==> config.mk <==
export PLATFORM = ihp-sg13g2
export DESIGN_NAME = snn_weight_arbiter
export DESIGN_NICKNAME = d
export VERILOG_FILES = /design/src/rtl/snn_weight_arbiter.sv
export SDC_FILE = /design/constraint.sdc
export NUM_CORES = 1
export LEC_CHECK = 0
export ABC_AREA = 1
export BUFFER_PORTS_ARGS = -buffer_cell sg13g2_buf_4
export CAP_MARGIN = 0
export CELL_PAD_IN_SITES_DETAIL_PLACEMENT = 1
export CELL_PAD_IN_SITES_GLOBAL_PLACEMENT = 1
export CORE_MARGIN = 18
export CORE_UTILIZATION = 36
export CTS_CLUSTER_SIZE = 7
export DETAILED_ROUTE_END_ITERATION = 16
export HOLD_SLACK_MARGIN = 0.12
export PLACE_DENSITY_LB_ADDON = 0.05
export SLEW_MARGIN = 40
export SYNTH_ARGS = -nofsm -noshare
export SYNTH_HDL_FRONTEND = slang
export SYNTH_SLANG_ARGS = --single-unit
==> constraint.sdc <==
create_clock -name clk -period 1.9 [get_ports clk]
set_input_delay 0 -clock clk [delete_from_list [all_inputs] [get_ports clk]]
set_output_delay 0 -clock clk [all_outputs]
set_load 0.005 [all_outputs]
==> src/rtl/snn_weight_arbiter.sv <==
`timescale 1ns/1ps
// snn_weight_arbiter
// Shares one single-port weight BRAM between NUM_REQ layer engines (reads)
// and the host weight loader (writes). Host writes win outright. Reads are
// granted to the current burst owner until it stops requesting or hits
// MAX_BURST. After that, grants rotate round-robin. Granted reads are tagged
// with a one-hot requester id that travels beside the BRAM latency, so data
// comes back to the right engine a fixed 2+MEM_LATENCY cycles after accept.
//
// Ports:
//   clk, rst_n        clock, asynchronous active-low reset
//   req_read_en       per-requester level read request
//   req_addr          packed read addresses, requester i at [i*ADDR_WIDTH +: ADDR_WIDTH]
//   req_ready         one-hot combinational grant (accept = en && ready)
//   rsp_valid         one-hot single-cycle read-data valid
//   rsp_data          registered BRAM read data, broadcast
//   host_wr_en/addr/data, host_wr_ready   host write request and accept
//   mem_en/we/addr/wdata, mem_rdata       registered BRAM interface
//   busy              request pending or read in flight
//
// Optional build macro SNN_WEIGHT_ARB_STATS_EN adds the grant_count,
// stall_cycles and host_wr_count statistics outputs.
module snn_weight_arbiter #(
  parameter int unsigned NUM_REQ      = 4,
  parameter int unsigned ADDR_WIDTH   = 16,
  parameter int unsigned WEIGHT_WIDTH = 8,
  parameter int unsigned MEM_LATENCY  = 1,
  parameter int unsigned MAX_BURST    = 8
) (
  input  logic                          clk,
  input  logic                          rst_n,
  input  logic [NUM_REQ-1:0]            req_read_en,
  input  logic [NUM_REQ*ADDR_WIDTH-1:0] req_addr,
  output logic [NUM_REQ-1:0]            req_ready,
  output logic [NUM_REQ-1:0]            rsp_valid,
  output logic [WEIGHT_WIDTH-1:0]       rsp_data,
  input  logic                          host_wr_en,
  input  logic [ADDR_WIDTH-1:0]         host_wr_addr,
  input  logic [WEIGHT_WIDTH-1:0]       host_wr_data,
  output logic                          host_wr_ready,
  output logic                          mem_en,
  output logic                          mem_we,
  output logic [ADDR_WIDTH-1:0]         mem_addr,
  output logic [WEIGHT_WIDTH-1:0]       mem_wdata,
  input  logic [WEIGHT_WIDTH-1:0]       mem_rdata,
  output logic                          busy
`ifdef SNN_WEIGHT_ARB_STATS_EN
  ,
  output logic [NUM_REQ*32-1:0]         grant_count,
  output logic [31:0]                   stall_cycles,
  output logic [31:0]                   host_wr_count
`endif
);

  localparam int unsigned IDX_W   = (NUM_REQ > 1) ? $clog2(NUM_REQ) : 1;
  localparam int unsigned BURST_W = $clog2(MAX_BURST + 1);
  localparam logic [BURST_W-1:0] BURST_MAX = BURST_W'(MAX_BURST);

  // Arbitration state
  logic               owner_vld_q, owner_vld_d;
  logic [IDX_W-1:0]   owner_q, owner_d;
  logic [IDX_W-1:0]   rr_ptr_q, rr_ptr_d;
  logic [BURST_W-1:0] burst_cnt_q, burst_cnt_d;

  // Combinational grant
  logic               host_acc;
  logic               grant_vld;
  logic [IDX_W-1:0]   grant_idx;
  logic [IDX_W-1:0]   cand;
  logic [NUM_REQ-1:0] grant_oh;

  // Memory drive registers
  logic                    mem_en_q, mem_en_d;
  logic                    mem_we_q, mem_we_d;
  logic [ADDR_WIDTH-1:0]   mem_addr_q, mem_addr_d;
  logic [WEIGHT_WIDTH-1:0] mem_wdata_q, mem_wdata_d;

  // Tag pipeline (stage 0 = mem drive cycle) and response registers
  logic [MEM_LATENCY:0][NUM_REQ-1:0] tag_q, tag_d;
  logic [NUM_REQ-1:0]                rsp_valid_q, rsp_valid_d;
  logic [WEIGHT_WIDTH-1:0]           rsp_data_q, rsp_data_d;

  // Grant selection. Combinational outputs are forced low while in reset.
  always_comb begin
    host_acc  = 1'b0;
    grant_vld = 1'b0;
    grant_idx = '0;
    cand      = '0;
    if (rst_n) begin
      if (host_wr_en) begin
        host_acc = 1'b1;
      end else if (owner_vld_q && req_read_en[owner_q] && (burst_cnt_q < BURST_MAX)) begin
        grant_vld = 1'b1;
        grant_idx = owner_q;
      end else begin
        // Scan ends at rr_ptr itself, so a lone requester is always re-granted.
        for (int unsigned k = 1; k <= NUM_REQ; k++) begin
          cand = IDX_W'((32'(rr_ptr_q) + k) % NUM_REQ);
          if (!grant_vld && req_read_en[cand]) begin
            grant_vld = 1'b1;
            grant_idx = cand;
          end
        end
      end
    end
    grant_oh = '0;
    if (grant_vld) grant_oh[grant_idx] = 1'b1;
  end

  // Owner / burst bookkeeping. A host cycle leaves the burst untouched
  // unless the owner has dropped its request.
  always_comb begin
    owner_vld_d = owner_vld_q;
    owner_d     = owner_q;
    rr_ptr_d    = rr_ptr_q;
    burst_cnt_d = burst_cnt_q;
    if (grant_vld) begin
      if (owner_vld_q && (grant_idx == owner_q)) begin
        if (burst_cnt_q < BURST_MAX) burst_cnt_d = burst_cnt_q + BURST_W'(1);
      end else begin
        owner_vld_d = 1'b1;
        owner_d     = grant_idx;
        rr_ptr_d    = grant_idx;
        burst_cnt_d = BURST_W'(1);
      end
    end else if (owner_vld_q && !req_read_en[owner_q]) begin
      owner_vld_d = 1'b0;
      burst_cnt_d = '0;
    end
  end

  // Memory drive and read return
  always_comb begin
    mem_en_d    = host_acc | grant_vld;
    mem_we_d    = host_acc;
    mem_addr_d  = mem_addr_q;
    mem_wdata_d = mem_wdata_q;
    if (host_acc) begin
      mem_addr_d  = host_wr_addr;
      mem_wdata_d = host_wr_data;
    end else if (grant_vld) begin
      mem_addr_d  = req_addr[32'(grant_idx)*ADDR_WIDTH +: ADDR_WIDTH];
    end
    tag_d       = {tag_q[MEM_LATENCY-1:0], grant_oh};
    rsp_valid_d = tag_q[MEM_LATENCY];
    rsp_data_d  = mem_rdata;
  end

  always_ff @(posedge clk or negedge rst_n) begin
    if (!rst_n) begin
      owner_vld_q <= 1'b0;
      owner_q     <= '0;
      rr_ptr_q    <= '0;
      burst_cnt_q <= '0;
      mem_en_q    <= 1'b0;
      mem_we_q    <= 1'b0;
      mem_addr_q  <= '0;
      mem_wdata_q <= '0;
      tag_q       <= '0;
      rsp_valid_q <= '0;
      rsp_data_q  <= '0;
    end else begin
      owner_vld_q <= owner_vld_d;
      owner_q     <= owner_d;
      rr_ptr_q    <= rr_ptr_d;
      burst_cnt_q <= burst_cnt_d;
      mem_en_q    <= mem_en_d;
      mem_we_q    <= mem_we_d;
      mem_addr_q  <= mem_addr_d;
      mem_wdata_q <= mem_wdata_d;
      tag_q       <= tag_d;
      rsp_valid_q <= rsp_valid_d;
      rsp_data_q  <= rsp_data_d;
    end
  end

  assign req_ready     = grant_oh;
  assign host_wr_ready = host_acc;
  assign mem_en        = mem_en_q;
  assign mem_we        = mem_we_q;
  assign mem_addr      = mem_addr_q;
  assign mem_wdata     = mem_wdata_q;
  assign rsp_valid     = rsp_valid_q;
  assign rsp_data      = rsp_data_q;
  assign busy          = rst_n & ((|req_read_en) | host_wr_en | (|tag_q));

`ifdef SNN_WEIGHT_ARB_STATS_EN
  logic [NUM_REQ-1:0][31:0] grant_cnt_q, grant_cnt_d;
  logic [31:0]              stall_cnt_q, stall_cnt_d;
  logic [31:0]              host_cnt_q, host_cnt_d;

  always_comb begin
    grant_cnt_d = grant_cnt_q;
    for (int unsigned i = 0; i < NUM_REQ; i++) begin
      if (grant_oh[i]) grant_cnt_d[i] = grant_cnt_q[i] + 32'd1;
    end
    stall_cnt_d = stall_cnt_q + {31'd0, |(req_read_en & ~grant_oh)};
    host_cnt_d  = host_cnt_q + {31'd0, host_acc};
  end

  always_ff @(posedge clk or negedge rst_n) begin
    if (!rst_n) begin
      grant_cnt_q <= '0;
      stall_cnt_q <= '0;
      host_cnt_q  <= '0;
    end else begin
      grant_cnt_q <= grant_cnt_d;
      stall_cnt_q <= stall_cnt_d;
      host_cnt_q  <= host_cnt_d;
    end
  end

  assign grant_count   = grant_cnt_q;
  assign stall_cycles  = stall_cnt_q;
  assign host_wr_count = host_cnt_q;
`endif

endmodule
==> flow_metrics.tcl, run 1 <==
set metrics [dict create \
    run_status "finished, final reports clean" \
    fin_tns_setup_ns 0 \
    cts_tree "built" \
    grt_max_degree 9 \
    clockBufferDepth 2 \
    max_cap_violations 0 \
    dieArea_sq_mm 0.0239 \
    critPathMaxFanout 7 \
    wl_um 19400 \
    ir_worst_vdd_uv 4730 \
    synth_compound_area_share_pct 13.3 \
    drv_fanout 0 \
    clk_pin_slew_ns 0.05 \
    drc 0 \
    ant_nets 0 \
    rows 31 \
    synth_top_area_cell "dfrbpq_1" \
    power.density_mw_per_mm2 422 \
    synth_comb_area_leader "simple AND/OR/NAND/NOR gates" \
    grt_pass1_wl_um 28900 \
    worstMarginPinSlew_ns 0.262 \
    worst_setup_path_end_kind "flip-flop" \
    core_area_sq_mm 0.0138 \
    fmax_mhz 567 \
    ys_top_cells_by_area "dfrbpq_1, nand2_1, a21oi_1" \
    drtPass1Iterations 4 \
    gp_congestion 0.591 \
    worstPathArrival_ns 1.85 \
    htreeDepth 3 \
    grt_overflow 0 \
    post-route-period-util_pct 92.8 \
    n_antenna_cell 0 \
    synth.top_cell.area_share_pct 51.2 \
    setup_viol 0 \
    fin_crit_ns 1.76 \
    critical_path_required_ns 1.99 \
    yosysWarnings 1 \
    synthMuxAreaShare_pct 3.58 \
    area_growth_pct 77.4 \
    grt_pass1_vias 3662 \
    die_w_um 155 \
    synth.top_cells.by_count "nand2_1, dfrbpq_1, inv_1, a21oi_1, o21ai_1" \
    antenna_found_initial 0 \
    power.total_w 0.00380 \
    drt-initial-drc-count 202 \
    drt-wirelength-per-cell_um 32.7 \
    hold_viol_final 0 \
    yosys.cell_types.count 27 \
    layout-drive-gt1-share_pct 32.5 \
    vias_per_cell 5.71 \
    slew-limit-headroom_pct 89.5 \
    hold_path.class "in2reg" \
    io_pins 147 \
    multi_input_area_sq_mm 0.00211 \
    avgSynthCellArea_sq_um 15.5 \
    p_leak_nw 333 \
    skew_ns 0.00576 \
    taps 0 \
    clk_latency_ns 0.23 \
    nets 695 \
    numCtsBuffers 9 \
    initial_core_util_pct 36.7 \
    postSynthCellCount 327 \
    die_h_um 155 \
    place_hpwl_um 12500 \
    final_max_slew_viol_count 0 \
    synthSimpleGateAreaFrac_pct 22.7 \
    critPathLaunchType "flip-flop" \
    synth-xor-area-share_pct 1.43 \
    ys.flop_type "dfrbpq_1" \
    io_buffers 146 \
    ys_seq_elements 53 \
    grt_usage_pct 11.0 \
    netlist_area_sq_mm 0.00507 \
    fill_cells 874 \
    synth.most_common_cell "nand2_1" \
    critical_path_class "reg2reg" \
    dr_total_vias 3385 \
    clock_sinks 53 \
    seqCellArea_sq_mm 0.00260 \
    cts_root_buffer "buf_4" \
    rsz0062_at_grt "false" \
    synth_nets 430 \
    ys_seq_area_share_pct 51.2 \
]
repair_timing:
| item | in CTS | in global routing |
|---|---|---|
| pin swaps | 0 | 7 |
| endpoints found under the hold margin | 35 | 0 |
| setup buffers | 0 | 8 |
| gates resized for setup | 2 | 26 |
| hold buffers | 89 | 0 |
| setup endpoints to repair | 8 | 24 |
final timing paths:
kind                                         startpoint                        to  slack, ns  cells after the start
worst max-delay path            rr_ptr_q[0]$_DFFE_PN0P_   mem_addr[5]$_DFFE_PN0P_       0.14                     16
worst min-delay path                       req_addr[17]   mem_addr[1]$_DFFE_PN0P_       0.14                      4
max in group asynchronous                         rst_n  mem_wdata[5]$_DFFE_PN0P_       0.69                      5
min in group asynchronous                         rst_n   mem_addr[2]$_DFFE_PN0P_       0.38                      2
worst min register to register       tag_d[4]$_DFF_PN0_  rsp_valid_d[0]$_DFF_PN0_       0.21                      0
worst max register to register  rr_ptr_q[0]$_DFFE_PN0P_   mem_addr[5]$_DFFE_PN0P_       0.14                     16
worst max-delay path, stage by stage (launching register included):
cell      delay [ns]
dfrbpq_2        0.21
buf_8           0.09
nor2_2          0.05
nand2b_2        0.09
inv_2           0.04
nor2_2          0.08
nand3_1         0.13
nand3_1         0.09
nand2_1         0.07
nand2_2         0.05
nand2_2         0.10
nor2b_2         0.16
buf_8           0.12
nand2_1         0.07
o21ai_1         0.09
nor3_2          0.08
o21ai_1         0.12
cell families (layout without fill, tap and decap cells):
| family | Yosys count | count (layout) |
|---|---|---|
| flip-flops | 53 | 53 |
| buffers and inverters | 54 | 320 |
| AO/OA/AOI/OAI | 70 | 70 |
| multiplexers | 10 | 10 |
| AND/OR/NAND/NOR | 135 | 135 |
| XOR/XNOR | 5 | 5 |
placed cells by master (no fill, tap or decap), drive strengths merged:
cell	synthesis	routed
a22oi	10	10
dfrbpq	53	53
a21oi	33	33
nand3b	1	1
nor2b	7	7
o21ai	24	24
buf	16	190
a21o	3	3
xnor2	3	3
xor2	2	2
mux2	10	10
nand2	63	63
nor2	16	16
nor4	2	2
dlygate4sd3	0	89
nand4	7	7
inv	38	41
nand2b	14	14
nand3	19	19
nor3	6	6
stage by stage:
step / hold slack (ns) / cells / util (%) / worst slack [ns] / area [sq um]
CTS: 0.121 / 585 / 63.7 / 0.0274 / 8820
global placement: 0.0918 / 484 / 52.1 / 0.0339 / 7210
floorplan: 0.0322 / 327 / - / 0.454 / 5070
detailed placement: 0.0926 / 484 / 52.1 / -0.106 / 7210
global route: 0.130 / 593 / 65.1 / 0.00179 / 9000
finish: 0.141 / 593 / 65.1 / 0.137 / 9000
sequential cells by signal (all words and copies together), names as in the netlist, 2 cells and up:
register,cells
rsp_valid_d,4
burst_cnt_q,4
mem_addr,16
rsp_data,8
mem_wdata,8
rsp_valid,4
tag_d,4
rr_ptr_q,2
routing by layer:
layer	vias to the layer above	routed length, um	global-route usage (%)
Metal5	-	0	0
Metal2	1629	10900	30.1
Metal1	1655	-	-
Metal3	101	7750	15.1
Metal4	0	735	0.846
area by class of cell:
class,count,area share (%)
timing repair buffer,270,43.6
inverter,38,2.40
clock buffer,9,1.45
sequential,53,28.9
clock inverter,3,0.181
multi-input combinational,220,23.5
where the power goes:
part / internal, W / switching (W)
Clock: 0.000180 / 0.000243
Sequential: 0.00182 / 0.0000992
Combinational: 0.000740 / 0.000723
Total: 0.00274 / 0.00107
Power figures use the tool's default switching activity.
==> run 2: changes to the inputs <==
--- a/config.mk
+++ b/config.mk
@@ -11,10 +11,9 @@
 export CELL_PAD_IN_SITES_DETAIL_PLACEMENT = 1
 export CELL_PAD_IN_SITES_GLOBAL_PLACEMENT = 1
 export CORE_MARGIN = 18
-export CORE_UTILIZATION = 36
+export CORE_UTILIZATION = 32
 export CTS_CLUSTER_SIZE = 7
 export DETAILED_ROUTE_END_ITERATION = 16
-export HOLD_SLACK_MARGIN = 0.12
 export PLACE_DENSITY_LB_ADDON = 0.05
 export SLEW_MARGIN = 40
 export SYNTH_ARGS = -nofsm -noshare
==> constraint.sdc (replaced) <==
create_clock -name clk -period 1.55 [get_ports clk]
set_input_delay 0 -clock clk [delete_from_list [all_inputs] [get_ports clk]]
set_output_delay 0 -clock clk [all_outputs]
set_load 0.005 [all_outputs]
==> run 2 against run 1 <==
Critical path depth did not move. Clock skew up 0.0026 ns. Utilization down 11 points. Total power grew 28%. Global-route usage down 3.1 points. The run now ends with negative setup slack unresolved. Final cell count fell by 5.1%. Non-clock buffer count shrank 30. Clock power is 22% higher. Critical path type unchanged. Sequential share of layout area increased by 1.6 points. Highest routed layer unchanged. Final area shrank 5.3%. Die area is 9.5% higher. Sequential power rose by 23%. Largest power group unchanged.
==> flow_metrics.tcl, run 2 (synthesis gave the netlist of run 1 again) <==
set metrics [dict create \
    run_status "finished, violations left" \
    violations "negative setup slack" \
    slew-limit-headroom_pct 90.4 \
    cts_root_buffer "buf_4" \
    htreeDepth 3 \
    worstMarginPinSlew_ns 0.242 \
    rsz0062_at_grt "true" \
    cts_tree "built" \
    dp_cells 512 \
    busiest_layer "Metal2" \
    use_metal3_pct 12.8 \
    fin_crit_ns 1.70 \
    layout-drive-gt1-share_pct 40.7 \
    drc 0 \
    setup_slack_ns -0.146 \
    grt_pass1_vias 3289 \
    grt_overflow 0 \
    dr_total_vias 2938 \
    numCtsBuffers 9 \
    drt-metal2-wl_um 8360 \
    drt-initial-drc-count 87 \
    dpl_cell_area_sq_mm 0.00746 \
    drv_fanout 0 \
    vias_per_cell 5.22 \
    drt-wirelength-per-cell_um 27.5 \
    grt_pass1_wl_um 23400 \
    ant_nets 0 \
    die_h_um 162 \
    critical_path_class "reg2reg" \
    layout_common_cells "buf_4, dfrbpq_1, buf_1" \
    grt_max_degree 9 \
    seqCellArea_sq_mm 0.00260 \
    p_leak_nw 472 \
    critical_path_required_ns 1.66 \
    critPathMaxFanout 4 \
    final_area_sq_mm 0.00852 \
    largest_reg_flops 16 \
    io_buffers 146 \
    worst_setup_path_end_kind "flip-flop" \
    wl_metal3_um 6940 \
    clockBufferDepth 2 \
    taps 0 \
    clk_pin_slew_ns 0.06 \
    fmax_mhz 590 \
    clock_sinks 53 \
    final_common_cell "buf_4" \
    place_hpwl_um 12500 \
    multi_input_area_sq_mm 0.00222 \
    hold_path.class "in2reg" \
    instances_no_fill 563 \
    fill_cells 1023 \
    area_growth_pct 67.9 \
    worstPathArrival_ns 1.80 \
    clk_latency_ns 0.24 \
    ir_worst_vdd_uv 13300 \
    use_metal2_pct 19.7 \
    power.density_mw_per_mm2 573 \
    wl_um 15500 \
    initial_core_util_pct 32.5 \
    power.total_w 0.00488 \
    setup_viol 25 \
    n_antenna_cell 0 \
    grt_usage_pct 7.93 \
    grt_util_metal4_pct 0 \
    antenna_found_initial 0 \
    post-route-period-util_pct 109 \
    max_cap_violations 0 \
    final_max_slew_viol_count 0 \
    dieArea_sq_mm 0.0262 \
    core_area_sq_mm 0.0156 \
    die_w_um 162 \
    gp_congestion 0.582 \
    rows 33 \
    critPathLaunchType "flip-flop" \
    skew_ns 0.00834 \
    route.metal4.wl_um 173 \
    hold_viol_final 0 \
    nets 665 \
    drtPass1Iterations 4 \
    io_pins 147 \
]
==> run 2: timing repair <==
action	CTS	global route
hold buffers	22	0
setup buffers	9	11
setup endpoints to repair	25	29
pin swaps	9	27
resized for setup	23	40
endpoints found under the hold margin	24	0
==> run 2: metrics by stage <==
stage	setup TNS, ns	setup WS [ns]	util (%)	hold slack [ns]
floorplan	0	0.104	-	0.0322
global placement	-0.983	-0.0823	47.8	0.0919
detailed placement	-2.17	-0.153	47.8	0.0924
CTS	-0.993	-0.0643	52.4	0.0116
global route	-6.66	-0.307	54.5	0.00780
finish	-2.28	-0.146	54.5	0.0124
==> run 2: report_power, final <==
part           total, W  switching [W]  internal [W]
Sequential      0.00234       0.000112       0.00222
Combinational   0.00203       0.000911       0.00112
Clock          0.000515       0.000294      0.000220
==> run 2: metal layers <==
metal	share of wire, %	vias up
Metal1	-	1593
Metal2	54	1312
Metal3	45	33
Metal4	1.1	0
Metal5	0	-
==> run 2: final cells by class <==
cell class / instances / share of cell area [%]
clock buffers: 9 / 1.53
inverters: 38 / 2.55
multi-input cells: 220 / 26.1
flip-flops and latches: 53 / 30.5
clock inverters: 3 / 0.192
repair buffers: 240 / 39.2
==> run 2: worst max-delay path, cell delays in order (launching register included) <==
cell and delay (ns):
dfrbpq_2 0.23, buf_8 0.09, xor2_1 0.15, inv_2 0.06, nor2_2 0.06, nor2_2 0.04
nand2_1 0.03, nand3_1 0.08, nand2_1 0.06, nand2_2 0.07, buf_1 0.11, nor2_2 0.14
buf_1 0.12, buf_1 0.08, a21o_1 0.12, nor3_2 0.04, o21ai_1 0.08
==> run 2: worst paths after layout <==
| path | from | end | slack, ns | cells after the start |
|---|---|---|---|---|
| max | rr_ptr_q[0]$_DFFE_PN0P_ | mem_addr[11]$_DFFE_PN0P_ | -0.15 | 16 |
| min | host_wr_addr[12] | mem_addr[12]$_DFFE_PN0P_ | 0.01 | 4 |
| max reg2reg | rr_ptr_q[0]$_DFFE_PN0P_ | mem_addr[11]$_DFFE_PN0P_ | -0.15 | 16 |
| min reg2reg | rsp_valid_d[2]$_DFF_PN0_ | rsp_valid[2]$_DFF_PN0_ | 0.21 | 0 |
| max in group asynchronous | rst_n | mem_wdata[4]$_DFFE_PN0P_ | 0.69 | 5 |
| min in group asynchronous | rst_n | mem_addr[10]$_DFFE_PN0P_ | 0.12 | 2 |
